===== src/rtl/bus_arb_pkg.sv =====
// Shared types and widths for the bus request arbiter.
package bus_arb_pkg;

  localparam int BUS_DATA_W = 32;
  localparam int HOLD_CNT_W = 3;
  localparam int STAT_CNT_W = 16;

  typedef enum logic [1:0] {
    IDLE  = 2'd0,
    HOLD  = 2'd1,
    GRANT = 2'd2,
    CLEAR = 2'd3
  } state_t;

endpackage


===== src/rtl/bus_arb_rr_pick.sv =====
// Combinational round-robin picker: first set request after ptr_i, wrapping.
module bus_arb_rr_pick #(
  parameter int NUM_REQ = 4,
  parameter int IDX_W   = 2
) (
  input  logic [NUM_REQ-1:0] req_i,
  input  logic [IDX_W-1:0]   ptr_i,
  output logic               valid_o,
  output logic [IDX_W-1:0]   idx_o
);

  int cand;

  // Walk offsets from farthest to nearest so the nearest set request wins.
  always_comb begin
    valid_o = 1'b0;
    idx_o   = '0;
    cand    = 0;
    for (int off = NUM_REQ; off >= 1; off--) begin
      cand = (int'(ptr_i) + off) % NUM_REQ;
      if (req_i[cand[IDX_W-1:0]]) begin
        valid_o = 1'b1;
        idx_o   = cand[IDX_W-1:0];
      end
    end
  end

endmodule


===== src/rtl/bus_req_arbiter.sv =====
// Round-robin req/gnt bus arbiter: captures the winner's data onto a
// registered bus, holds it HOLD_CYC cycles, pulses a grant, then zeroes
// the bus. Optional statistics counters are built when BUS_ARB_STATS_EN
// is defined.
//
// state | meaning
// IDLE  | bus zero, arbitrating among requests every cycle
// HOLD  | owner data on bus, counting down the hold time
// GRANT | one-cycle grant pulse to owner, bus still valid
// CLEAR | bus zeroed, pointer advanced to owner, requests ignored
module bus_req_arbiter
  import bus_arb_pkg::*;
#(
  parameter int NUM_REQ  = 4,
  parameter int DATA_W   = BUS_DATA_W,
  parameter int HOLD_CYC = 2
) (
  input  logic                        clk,
  input  logic                        rst,
  input  logic [NUM_REQ-1:0]          req_i,
  input  logic [NUM_REQ*DATA_W-1:0]   data_i,
  output logic [NUM_REQ-1:0]          gnt_o,
  output logic [DATA_W-1:0]           bus_o,
  output logic                        bus_valid_o,
  output logic [$clog2(NUM_REQ)-1:0]  owner_o,
  output logic                        err_drop_o,
  output logic                        err_unstable_o
`ifdef BUS_ARB_STATS_EN
  ,
  output logic [NUM_REQ*STAT_CNT_W-1:0] grant_cnt_o,
  output logic [STAT_CNT_W-1:0]         err_cnt_o
`endif
);

  localparam int IDX_W = $clog2(NUM_REQ);

  state_t                state_q, state_d;
  logic [HOLD_CNT_W-1:0] cnt_q, cnt_d;
  logic [IDX_W-1:0]      owner_q, owner_d;
  logic [IDX_W-1:0]      ptr_q, ptr_d;
  logic [DATA_W-1:0]     bus_q, bus_d;

  logic                  pick_valid;
  logic [IDX_W-1:0]      pick_idx;
  logic [DATA_W-1:0]     pick_data;
  logic [DATA_W-1:0]     owner_data;

  bus_arb_rr_pick #(
    .NUM_REQ (NUM_REQ),
    .IDX_W   (IDX_W)
  ) u_pick (
    .req_i   (req_i),
    .ptr_i   (ptr_q),
    .valid_o (pick_valid),
    .idx_o   (pick_idx)
  );

  assign pick_data  = data_i[int'(pick_idx)*DATA_W +: DATA_W];
  assign owner_data = data_i[int'(owner_q)*DATA_W +: DATA_W];

  // State, counter, owner, pointer and bus registers.
  always_ff @(posedge clk) begin
    if (rst) begin
      state_q <= IDLE;
      cnt_q   <= '0;
      owner_q <= '0;
      ptr_q   <= IDX_W'(NUM_REQ-1);
      bus_q   <= '0;
    end else begin
      state_q <= state_d;
      cnt_q   <= cnt_d;
      owner_q <= owner_d;
      ptr_q   <= ptr_d;
      bus_q   <= bus_d;
    end
  end

  // Next-state logic plus protocol checks on the current owner.
  always_comb begin
    state_d        = state_q;
    cnt_d          = cnt_q;
    owner_d        = owner_q;
    ptr_d          = ptr_q;
    bus_d          = bus_q;
    err_drop_o     = 1'b0;
    err_unstable_o = 1'b0;
    case (state_q)
      IDLE: begin
        bus_d = '0;
        if (pick_valid) begin
          owner_d = pick_idx;
          bus_d   = pick_data;
          cnt_d   = HOLD_CNT_W'(HOLD_CYC-1);
          state_d = HOLD;
        end
      end
      HOLD: begin
        err_unstable_o = (owner_data != bus_q);
        if (!req_i[owner_q]) begin
          // Owner abandoned its request: skip the grant entirely.
          err_drop_o = 1'b1;
          bus_d      = '0;
          state_d    = CLEAR;
        end else if (cnt_q == '0) begin
          state_d = GRANT;
        end else begin
          cnt_d = cnt_q - 1'b1;
        end
      end
      GRANT: begin
        err_unstable_o = (owner_data != bus_q);
        bus_d          = '0;
        state_d        = CLEAR;
      end
      CLEAR: begin
        ptr_d   = owner_q;
        state_d = IDLE;
      end
      default: state_d = IDLE;
    endcase
  end

  // Outputs decoded from registered state.
  always_comb begin
    gnt_o = '0;
    if (state_q == GRANT) gnt_o[owner_q] = 1'b1;
    bus_o       = bus_q;
    bus_valid_o = (state_q == HOLD) || (state_q == GRANT);
    owner_o     = owner_q;
  end

`ifdef BUS_ARB_STATS_EN
  logic [STAT_CNT_W-1:0] gcnt_q [NUM_REQ];
  logic [STAT_CNT_W-1:0] ecnt_q;

  // Saturating grant and error counters; a cycle with both errors counts once.
  always_ff @(posedge clk) begin
    if (rst) begin
      for (int i = 0; i < NUM_REQ; i++) gcnt_q[i] <= '0;
      ecnt_q <= '0;
    end else begin
      if (state_q == GRANT && gcnt_q[owner_q] != '1)
        gcnt_q[owner_q] <= gcnt_q[owner_q] + 1'b1;
      if ((err_drop_o || err_unstable_o) && ecnt_q != '1)
        ecnt_q <= ecnt_q + 1'b1;
    end
  end

  // Flatten per-requester counters onto the output vector.
  always_comb begin
    grant_cnt_o = '0;
    for (int i = 0; i < NUM_REQ; i++)
      grant_cnt_o[i*STAT_CNT_W +: STAT_CNT_W] = gcnt_q[i];
    err_cnt_o = ecnt_q;
  end
`endif

endmodule

===== config.mk =====
export PLATFORM = ihp-sg13g2
export DESIGN_NAME = bus_req_arbiter
export DESIGN_NICKNAME = d
export VERILOG_FILES = /design/src/rtl/bus_arb_pkg.sv /design/src/rtl/bus_arb_rr_pick.sv /design/src/rtl/bus_req_arbiter.sv
export SDC_FILE = /design/constraint.sdc
export NUM_CORES = 1
export LEC_CHECK = 0
export BUFFER_PORTS_ARGS = -buffer_cell sg13g2_buf_2
export CAP_MARGIN = 15
export CELL_PAD_IN_SITES_DETAIL_PLACEMENT = 0
export CELL_PAD_IN_SITES_GLOBAL_PLACEMENT = 2
export CORE_MARGIN = 20
export CORE_UTILIZATION = 36
export DETAILED_ROUTE_END_ITERATION = 6
export PLACE_DENSITY = 0.95
export SYNTH_ARGS = -nofsm -noshare
export SYNTH_HDL_FRONTEND = slang
export SYNTH_SLANG_ARGS = --single-unit

===== constraint.sdc =====
create_clock -name clk -period 2.1 [get_ports clk]
set_input_delay 0.315 -clock clk [delete_from_list [all_inputs] [get_ports clk]]
set_output_delay 0.315 -clock clk [all_outputs]
set_load 0.03 [all_outputs]

==> results.md, run 1 <==
- Vias in the first global route: 4115
- Synth cell types: 31
- ANT nets after route: 0
- Top post-synthesis cells by area: dfrbpq_1 27%, mux2_1 18%, mux4_1 15%
- # IOs: 175
- First-pass DRT Iterations: 4
- Port-buffer cells: 174
- Power per cell area: 303 nW/µm²
- Crit share post-route: 93.3%
- Wire length on Metal2: 11.0 mm
- Max cap viols: 0
- Setup WS pre-CTS: 0.143 ns
- Slew Limit Fails: 0
- Worst setup margin: 0.141 ns
- Area grow syn2layout: 27.5%
- Outcome: completed
- RSZ-0062 raised after global routing: no
- WHS Endpoint: bus_o[6]
- Cell count after synthesis: 405
- Crit path capture type: output pin
- CTS tree: built
- Crit-path max cell delay: 0.23 ns
- Hold path start: rst
- Initial antenna violation count: 0
- Metal4 WL: 456 µm
- Clk slew on worst S/H paths: 0.03 ns
- Hold Path Stages: 2
- Post-synthesis sequential area ratio: 27.4%
- Reg2reg path depth: 9
- Final min period: 1.96 ns
- Yosys top cell area share: 27.4%
- Worst R2R Start: owner_o[0]
- Post-Syn Area per Cell: 18.1 µm²
- Slowest stage cell on the critical path: dfrbpq_2
- Main synth FF type: dfrbpq_1
- Drt total wl: 20.9 mm
- Drt first-iter violations: 235
- Post-detail-place hpwl: 17.9 mm
- Skew-Pair Late Insertion Delay: 0.17 ns
- Most frequent cell after synthesis: mux2_1
- Area of the core: 19900 µm²
- Synthesized area: 7320 µm²
- Crit path cell chain: buf_8, buf_4, mux2_1, xor2_1, nor4_2, nand4_1, a221oi_1, a22oi_1, buf_2
- Worst Path Required: 1.78 ns
- Pleak: 0.711 µW
- Filler cells: 1202
- Routability cong.: 0.567
- Final setup fails: 0
- TritonCTS Sinks: 41
- Gr usage total: 8.13%
- Top cells by count, synth: 74 x mux2_1, 41 x dfrbpq_1, 35 x a22oi_1, 31 x a21oi_1, 31 x nand2_1
- Area leader, netlist: dfrbpq_1
- CP max FO: 8
- Num CTS Buffers: 9
- Clock Path Buffers: 2
- Worst-Margin Slew: 0.332 ns
- Final hold violation count: 0
- Clock skew: 0.00259 ns
- DR DRC count: 0
- Type of the worst setup path: reg2out
- First-pass GRT wire length: 30.0 mm
- Share of layout cells above drive strength 1: 31.2%
- Worst path depth: 9
- CP bufs+invs: 3
- DR WL Metal3: 9.40 mm
- DIE AREA: 33300 µm²
- Reg2Reg Setup Slack: 0.29 ns
- CP delay by family, top: buffers and inverters
- CTS root buf: buf_8
- Achievable Freq: 510 MHz
- Routed vias/inst: 5.93
- Total global routing overflow: 0
- Fin nets: 782
- Pins over their fanout limit: 0
- Site row count: 37
- Worst Path Arrival: 1.64 ns
- Die H: 183 µm
- Hold slack: 0.293 ns
- Worst R2R End: bus_o[26]
- Initial core utilization: 36.8%
- Largest net degree at the start of global routing: 9
- Die width: 183 µm
- Via count: 3871
- Yosys warnings: 1
- Post-route setup TNS: 0 ns
- Drt wl/cell: 32.0 µm
- Worst setup SP type: flop
- Peak VDD IR: 8.10 mV
- Tapcells: 0
- Slew HR: 86.8%
- H-tree depth: 3
- Worst min path class: in2reg
- Antenna Cells: 0
- Yosys reg bits: 41
[area by class of cell]
cell class | count | area (µm²) | area share, %
Multi-Input combinational cell | 320 | 4670 | 50.1
Tie cell | 41 | 298 | 3.19
Clock buffer | 9 | 212 | 2.27
Clock inverter | 7 | 38.1 | 0.408
Sequential cell | 41 | 2010 | 21.6
Timing Repair Buffer | 224 | 2040 | 21.9
Inverter | 11 | 59.9 | 0.641
[per-layer routing]
metal   GRT usage [%]  vias up  share of wire, %
Metal1              -     2016                 -
Metal2           20.3     1783                53
Metal3           13.1       70                45
Metal4              0        2               2.2
Metal5              0        -             0.053
[per-stage QoR]
step	util, %	cell area, µm²	power [µW]	cells
after detailed placement	45.6	9070	2280	637
after floorplan	-	7610	2000	445
after global routing	47.0	9340	2960	653
after global placement	45.6	9070	2260	637
after CTS	47.0	9340	2850	653
final	47.0	9340	2830	653
[kinds of logic after synthesis]
kind of cell	synth area share, %
multiplexers	32.9
AND/OR/NAND/NOR	11.8
AO/OA/AOI/OAI	11.0
buffers and inverters	8.63
other	0.0992
flip-flops	27.4
XOR/XNOR	8.13
[worst max-delay path by stage]
stage,startpoint,endpoint,slack [ns]
floorplan,owner_o[0],err_unstable_o,0.41
global placement,owner_o[0],err_unstable_o,0.17
detailed placement,owner_o[0],err_unstable_o,0.14
CTS,owner_o[1],err_unstable_o,0.02
global route,owner_o[0],err_unstable_o,0.003
finish,owner_o[0],err_unstable_o,0.14
[worst register-to-register path, delay by kind of cell, from the launching register on]
kind	cells	stage delay (ns)
and+or+nand+nor	1	0.06
AOI/OAI and AO/OA	2	0.29
muxes	1	0.28
DFF	1	0.23
buffers and inverters	5	0.83
[registers in the layout (all words and copies together) (netlist names)]
register and cells:
bus_o 32, state_q 2, cnt_q 3, ptr_q 2
owner_o 2
[cells in the final DEF (no fill, tap or decap), types with 4 or more instances in the layout]
| cell | synthesis | final |
|---|---|---|
| buf_2 | 6 | 181 |
| mux2_1 | 74 | 74 |
| tiehi | 1 | 41 |
| dfrbpq_1 | 41 | 39 |
| buf_1 | 6 | 37 |
| a22oi_1 | 35 | 35 |
| nand2_1 | 31 | 31 |
| a21oi_1 | 31 | 31 |
| mux4_1 | 28 | 28 |
| nor2_1 | 27 | 27 |
| xnor2_1 | 22 | 22 |
| xor2_1 | 19 | 19 |
| inv_1 | 11 | 18 |
| buf_8 | 10 | 14 |
| nor3_1 | 7 | 7 |
| nand4_1 | 7 | 7 |
| o21ai_1 | 7 | 7 |
| nand2b_1 | 4 | 4 |
| nand3_1 | 4 | 4 |
| nor4_2 | 4 | 4 |
| or2_1 | 4 | 4 |
| nor2b_1 | 4 | 4 |
[repair_timing]
| action | in CTS | in global routing |
|---|---|---|
| gates resized for setup | 3 | 1 |
| hold buffers | 0 | 0 |
| endpoints found under the setup margin | 1 | 1 |
| pin swaps | 1 | 5 |
| endpoints found under the hold margin | 0 | 0 |
| setup buffers | 0 | 0 |
[where the power goes]
group	switching, µW	total, µW	internal, µW
clock network	225	551	325
registers	62.4	1230	1160
logic	515	1060	541
Note: power is estimated with default switching activity, not from simulation.
==> run 2, diff against run 1 <==
--- a/config.mk
+++ b/config.mk
@@ -9,10 +9,9 @@
 export CAP_MARGIN = 15
 export CELL_PAD_IN_SITES_DETAIL_PLACEMENT = 0
 export CELL_PAD_IN_SITES_GLOBAL_PLACEMENT = 2
-export CORE_MARGIN = 20
-export CORE_UTILIZATION = 36
+export CORE_UTILIZATION = 33
 export DETAILED_ROUTE_END_ITERATION = 6
-export PLACE_DENSITY = 0.95
+export PLACE_DENSITY_LB_ADDON = 0.08
 export SYNTH_ARGS = -nofsm -noshare
 export SYNTH_HDL_FRONTEND = slang
 export SYNTH_SLANG_ARGS = --single-unit
==> constraint.sdc (replaced) <==
create_clock -name clk -period 1.9 [get_ports clk]
set_input_delay 0.285 -clock clk [delete_from_list [all_inputs] [get_ports clk]]
set_output_delay 0.285 -clock clk [all_outputs]
set_load 0.03 [all_outputs]
==> run 2 against run 1 <==
Compared with the run above: sequential share of layout area is 0.75 points lower; via count is 1.3% lower; critical endpoint unchanged; the flow now finishes with violations (negative setup slack); global-route usage is 0.079 points higher; first-iteration DRC count is 22% lower; worst setup slack worse by 0.16 ns; register-to-register slack worse by 0.07 ns.
==> results.md, run 2 (synthesis gave the netlist of run 1 again) <==
- Slowest stage cell on the critical path: nand4_1 (was dfrbpq_2)
- Fin nets: 788 (was 782)
- Routed vias/inst: 5.80 (was 5.93)
- CTS root buf: buf_8 (unchanged)
- Multi-input gate area: 4680 µm² (was 4670 µm²)
- Filler cells: 1397 (was 1202)
- Crit-path max cell delay: 0.21 ns (was 0.23 ns)
- Worst setup SP type: flop (unchanged)
- Pleak: 0.812 µW (was 0.711 µW)
- Die width: 184 µm (was 183 µm)
- Worst Path Required: 1.62 ns (was 1.78 ns)
- Pins over their fanout limit: 0 (unchanged)
- Initial core utilization: 33.5% (was 36.8%)
- Slew Limit Fails: 0 (unchanged)
- CP delay by family, top: simple AND/OR/NAND/NOR gates (was buffers and inverters)
- Worst setup margin: -0.0225 ns (was 0.141 ns)
- Final instance area: 9670 µm² (was 9340 µm²)
- Leading cell types in the layout, fill and taps excluded: 180 x buf_2, 74 x mux2_1, 41 x tiehi (was 181 x buf_2, 74 x mux2_1, 41 x tiehi)
- Worst path depth: 9 (unchanged)
- Vias in the first global route: 4269 (was 4115)
- Post-route setup TNS: -0.0225 ns (was 0 ns)
- Total global routing overflow: 0 (unchanged)
- Antenna Cells: 0 (unchanged)
- Clock Path Buffers: 2 (unchanged)
- Port-buffer cells: 174 (unchanged)
- Post-detail-place hpwl: 18.0 mm (was 17.9 mm)
- Gr usage total: 8.20% (was 8.13%)
- Logic pwr share: 39.0% (was 37.3%)
- Area grow syn2layout: 32.1% (was 27.5%)
- RSZ-0062 raised after global routing: yes (was no)
- Final min period: 1.92 ns
- First-pass GRT wire length: 30.8 mm (was 30.0 mm)
- H-tree depth: 3 (unchanged)
- Hold slack: 0.287 ns (was 0.293 ns)
- Routability cong.: 0.570 (was 0.567)
- Die H: 184 µm (was 183 µm)
- Skew-Pair Late Insertion Delay: 0.18 ns (was 0.17 ns)
- Outcome: finished with violations (was completed)
- Num CTS Buffers: 9 (unchanged)
- Switch share: 28.2% (was 28.3%)
- First-pass DRT Iterations: 4 (unchanged)
- Total power: 3230 µW (was 2830 µW)
- Slew HR: 87.1% (was 86.8%)
- Achievable Freq: 520 MHz
- Max reg flops: 32 (unchanged)
- Most common cell after layout, fill and taps aside: buf_2 (unchanged)
- Sequential cell area: 2010 µm² (unchanged)
- CTS tree: built (unchanged)
- Sw Pwr: 909 µW (was 802 µW)
- Pint: 2320 µW (was 2030 µW)
- TritonCTS Sinks: 41 (unchanged)
- Drt wl/cell: 31.7 µm (was 32.0 µm)
- Type of the worst setup path: reg2out (unchanged)
- Cell repeated most along the worst path: mux2_1
- Final setup fails: 1 (was 0)
- Peak VDD IR: 4.47 mV (was 8.10 mV)
- Worst Path Arrival: 1.64 ns (about the same)
- Max cap viols: 0 (unchanged)
- Share of layout cells above drive strength 1: 32.9% (was 31.2%)
- Worst min path class: in2reg (unchanged)
- Clock power share: 19.2% (was 19.4%)
- Clock skew: 0.00333 ns (was 0.00259 ns)
- Site row count: 39 (was 37)
- Hold Path Stages: 2 (unchanged)
- Reg2reg path depth: 10 (was 9)
- Via count: 3820 (was 3871)
- Drt first-iter violations: 183 (was 235)
- CP max FO: 7 (was 8)
- Area of the core: 21900 µm² (was 19900 µm²)
- ANT nets after route: 0 (unchanged)
- CP bufs+invs: 3 (unchanged)
- Worst-Margin Slew: 0.325 ns (was 0.332 ns)
- Failing checks: negative setup slack
- Hold-fix buffers at CTS: 0 (unchanged)
- Clk slew on worst S/H paths: 0.03 ns (about the same)
- Crit path capture type: output pin (unchanged)
- Final hold violation count: 0 (unchanged)
- Crit share post-route: 101%
- Crit path cell chain: buf_8, buf_16, mux2_1, mux2_1, o21ai_1, nand4_1, nor4_2, a22oi_1, buf_2 (was buf_8, buf_4, mux2_1, xor2_1, nor4_2, nand4_1, a221oi_1, a22oi_1, buf_2)
- DIE AREA: 33800 µm² (was 33300 µm²)
- # IOs: 175 (unchanged)
- Sequential share of power: 41.9% (was 43.3%)
- Largest net degree at the start of global routing: 9 (unchanged)
- Tapcells: 0 (unchanged)
- DR DRC count: 0 (unchanged)
- Placed Area: 9240 µm² (was 9070 µm²)
- Drt total wl: 20.9 mm (about the same)
- Power per cell area: 334 nW/µm² (was 303 nW/µm²)
- Initial antenna violation count: 0 (unchanged)
[run 2: power by group through the flow]
stage,Clock (µW),Sequential [µW],Combinational (µW)
floorplan,0,1420,795
global placement,0,1360,1210
detailed placement,0,1360,1210
CTS,637,1350,1270
global route,674,1360,1360
finish,618,1350,1260
[run 2: path summary, 6_finish.rpt]
path / endpoint / start / slack (ns)
worst min register to register: cnt_q[2] / cnt_q[2] / 0.30
worst min-delay path: bus_o[26] / rst / 0.29
worst max-delay path: err_unstable_o / owner_o[0] / -0.02
worst max register to register: bus_o[29] / ptr_q[0] / 0.22
[run 2: cell type report]
cell class,count,area share (%)
clock buffer,9,2.19
clock inverter,7,0.394
inverter,11,0.619
multi-input combinational,320,48.4
sequential,41,20.8
tie,41,3.08
timing repair buffer,230,24.5
[run 2: metal layers]
| layer | GRT usage [%] | routed length [µm] | vias to the layer above |
|---|---|---|---|
| Metal1 | - | - | 2032 |
| Metal4 | 0 | 639 | 0 |
| Metal2 | 20.3 | 11100 | 1725 |
| Metal5 | 0 | 0 | - |
| Metal3 | 13.2 | 9150 | 63 |
[run 2: repair_timing]
action	CTS	global route
endpoints found under the setup margin	1	1
pin swaps	11	1
setup buffers	5	0
gates resized for setup	13	0
[run 2: worst reg2reg max path, stage delays in order (launching register included)]
cell,delay (ns)
dfrbpq_1,0.18
inv_1,0.06
a21o_1,0.11
a221oi_1,0.21
buf_4,0.21
buf_4,0.12
buf_1,0.22
buf_8,0.14
mux2_1,0.15
a22oi_1,0.09
a21oi_1,0.08
[run 2: stage by stage]
stage | cells | setup WS, ns | util, %
2_1_floorplan | 445 | 0.240 | -
3_3_place_gp | 637 | 0.0417 | 42.2
3_5_place_dp | 638 | -0.0531 | 42.2
4_1_cts | 659 | -0.0483 | 44.2
5_1_grt | 659 | -0.164 | 44.2
6_report | 659 | -0.0225 | 44.2
==> run 3, diff against run 2 <==
--- a/config.mk
+++ b/config.mk
@@ -7,9 +7,9 @@
 export LEC_CHECK = 0
 export BUFFER_PORTS_ARGS = -buffer_cell sg13g2_buf_2
 export CAP_MARGIN = 15
-export CELL_PAD_IN_SITES_DETAIL_PLACEMENT = 0
-export CELL_PAD_IN_SITES_GLOBAL_PLACEMENT = 2
-export CORE_UTILIZATION = 33
+export CELL_PAD_IN_SITES_DETAIL_PLACEMENT = 1
+export CELL_PAD_IN_SITES_GLOBAL_PLACEMENT = 1
+export CORE_UTILIZATION = 40
 export DETAILED_ROUTE_END_ITERATION = 6
 export PLACE_DENSITY_LB_ADDON = 0.08
 export SYNTH_ARGS = -nofsm -noshare
==> run 3 against run 2 <==
Compared with the run above: the flow still finishes with violations (negative setup slack); sequential share of layout area up 0.41 points; power down 7.4%; sequential power about the same; via count up 0.79%; highest routed layer unchanged; sequential cell count unchanged; worst hold slack worse by 0.050 ns; utilization up 8.9 points.
==> results.md, run 3 (synthesis gave the netlist of run 1 again) <==
- Clk slew on worst S/H paths: 0.05 ns (was 0.03 ns)
- Total power: 2990 µW (was 3230 µW)
- DR DRC count: 0 (unchanged)
- Post-route setup TNS: -0.0232 ns (was -0.0225 ns)
- Outcome: finished with violations (unchanged)
- Power per cell area: 315 nW/µm² (was 334 nW/µm²)
- Leading cell types in the layout, fill and taps excluded: 187 x buf_2, 74 x mux2_1, 41 x tiehi (was 180 x buf_2, 74 x mux2_1, 41 x tiehi)
- Slew HR: 88.6% (was 87.1%)
- Max reg flops: 32 (unchanged)
- H-tree depth: 3 (unchanged)
- Slew Limit Fails: 0 (unchanged)
- Initial core utilization: 41.0% (was 33.5%)
- Skew-Pair Late Insertion Delay: 0.24 ns (was 0.18 ns)
- Reg2reg path depth: 9 (was 10)
- Pins over their fanout limit: 0 (unchanged)
- Final hold violation count: 0 (unchanged)
- Most common cell after layout, fill and taps aside: buf_2 (unchanged)
- Die H: 170 µm (was 184 µm)
- Vias in the first global route: 4287 (was 4269)
- Crit-path max cell delay: 0.26 ns (was 0.21 ns)
- Tapcells: 0 (unchanged)
- CTS tree: built (unchanged)
- Initial antenna violation count: 0 (unchanged)
- CP startpoint: owner_o[0] (unchanged)
- CP delay by family, top: buffers and inverters (was simple AND/OR/NAND/NOR gates)
- Hold-fix buffers at CTS: 0 (unchanged)
- Crit path capture type: output pin (unchanged)
- Worst path depth: 8 (was 9)
- Final setup fails: 1 (unchanged)
- Routed vias/inst: 5.82 (was 5.80)
- Worst R2R Start: owner_o[0] (was ptr_q[0])
- CTS root buf: buf_4 (was buf_8)
- Failing checks: negative setup slack (unchanged)
- Fin nets: 790 (was 788)
- Setup WS pre-CTS: 0.0531 ns (was -0.0531 ns)
- Sw Pwr: 877 µW (was 909 µW)
- CP max FO: 7 (unchanged)
- Crit share post-route: 101% (about the same)
- Via count: 3850 (was 3820)
- Gr usage total: 9.48% (was 8.20%)
- Switch share: 29.4% (was 28.2%)
- Placed Instances: 641 (was 638)
- DIE AREA: 29000 µm² (was 33800 µm²)
- Worst min path class: in2reg (unchanged)
- TritonCTS Sinks: 41 (unchanged)
- Port-buffer cells: 174 (unchanged)
- Routability cong.: 0.566 (was 0.570)
- Clock skew: 0.00393 ns (was 0.00333 ns)
- Worst setup SP type: flop (unchanged)
- Pleak: 0.517 µW (was 0.812 µW)
- Die width: 170 µm (was 184 µm)
- CP bufs+invs: 3 (unchanged)
- Slowest stage cell on the critical path: mux4_1 (was nand4_1)
- Share of layout cells above drive strength 1: 33.1% (was 32.9%)
- Logic pwr share: 41.0% (was 39.0%)
- Area grow syn2layout: 29.6% (was 32.1%)
- RSZ-0062 raised after global routing: yes (unchanged)
- Area of the core: 17800 µm² (was 21900 µm²)
- Worst R2R End: bus_o[18] (was bus_o[29])
- Crit path cell chain: buf_2, buf_2, mux4_1, xnor2_1, nand4_1, nor4_2, a22oi_1, buf_2 (was buf_8, buf_16, mux2_1, mux2_1, o21ai_1, nand4_1, nor4_2, a22oi_1, buf_2)
- Finished Layout Cells: 661 (was 659)
- Total global routing overflow: 0 (unchanged)
- Worst-Margin Slew: 0.286 ns (was 0.325 ns)
- Worst Path Required: 1.62 ns (about the same)
- Worst setup margin: -0.0232 ns (was -0.0225 ns)
- Peak VDD IR: 4.38 mV (was 4.47 mV)
- Final min period: 1.92 ns (about the same)
- Type of the worst setup path: reg2out (unchanged)
- Critical Path Sink: err_unstable_o (unchanged)
- Clock power share: 13.9% (was 19.2%)
- Antenna Cells: 0 (unchanged)
- Cell repeated most along the worst path: buf_2 (was mux2_1)
- Post-detail-place hpwl: 17.7 mm (was 18.0 mm)
- First-pass GRT wire length: 30.8 mm (about the same)
- Drt total wl: 20.8 mm (was 20.9 mm)
- Worst Path Arrival: 1.64 ns (about the same)
- Clock Path Buffers: 2 (unchanged)
- Largest net degree at the start of global routing: 9 (unchanged)
- Pint: 2110 µW (was 2320 µW)
- First-pass DRT Iterations: 4 (unchanged)
- Drt wl/cell: 31.5 µm (was 31.7 µm)
- Drt first-iter violations: 176 (was 183)
- Max cap viols: 0 (unchanged)
- Reg2Reg Setup Slack: 0.32 ns (was 0.22 ns)
- # IOs: 175 (unchanged)
- Num CTS Buffers: 9 (unchanged)
- Site row count: 35 (was 39)
- ANT nets after route: 0 (unchanged)
- Hold slack: 0.238 ns (was 0.287 ns)
- Achievable Freq: 520 MHz (about the same)
- Sequential share of power: 45.1% (was 41.9%)
==> run 3: worst reg2reg max path, stage by stage, from the launching register on <==
cell	delay (ns)
dfrbpq_2	0.22
buf_2	0.12
buf_2	0.15
mux4_1	0.26
inv_1	0.09
a21oi_2	0.19
buf_8	0.14
buf_1	0.12
nand2_1	0.08
a21oi_1	0.08
==> run 3: worst min path at each step <==
stage / endpoint / start / depth (start not counted)
floorplan: cnt_q[2] / cnt_q[2] / 2
global placement: cnt_q[2] / cnt_q[2] / 2
detailed placement: cnt_q[2] / cnt_q[2] / 2
CTS: state_q[1] / rst / 2
global route: bus_o[6] / rst / 2
finish: state_q[1] / rst / 2
==> run 3: area by class of cell <==
cell class,count,area [µm²]
Tie cell,41,298
Fill cell,1248,8360
Sequential cell,41,2010
Inverter,11,59.9
Timing Repair Buffer,232,2260
Clock buffer,9,131
Multi-Input combinational cell,320,4690
Clock inverter,7,38.1
==> run 3: metal layers <==
metal	GRT usage, %	wire length (µm)	vias to the layer above
Metal5	0	0	-
Metal4	0.267	336	0
Metal3	15.3	9260	54
Metal2	23.1	11200	1770
Metal1	-	-	2026
==> run 3: repair_timing <==
item | CTS | global route
setup buffers | 2 | 2
endpoints found under the setup margin | 1 | 1
pin swaps | 9 | 5
resized for setup | 17 | 3
==> run 3: through the flow <==
step	util [%]	area (µm²)
6_report	53.2	9490
5_1_grt	53.2	9490
4_1_cts	52.9	9440
3_5_place_dp	51.3	9160
3_3_place_gp	51.3	9160
2_1_floorplan	-	7610
==> run 3: power by group through the flow <==
| stage | Combinational, µW | Clock, µW | Sequential [µW] |
|---|---|---|---|
| final | 1230 | 415 | 1350 |
| after global routing | 1320 | 460 | 1360 |
| after CTS | 1220 | 421 | 1350 |
| after detailed placement | 1180 | 0 | 1360 |
| after global placement | 1170 | 0 | 1360 |
| after floorplan | 795 | 0 | 1420 |
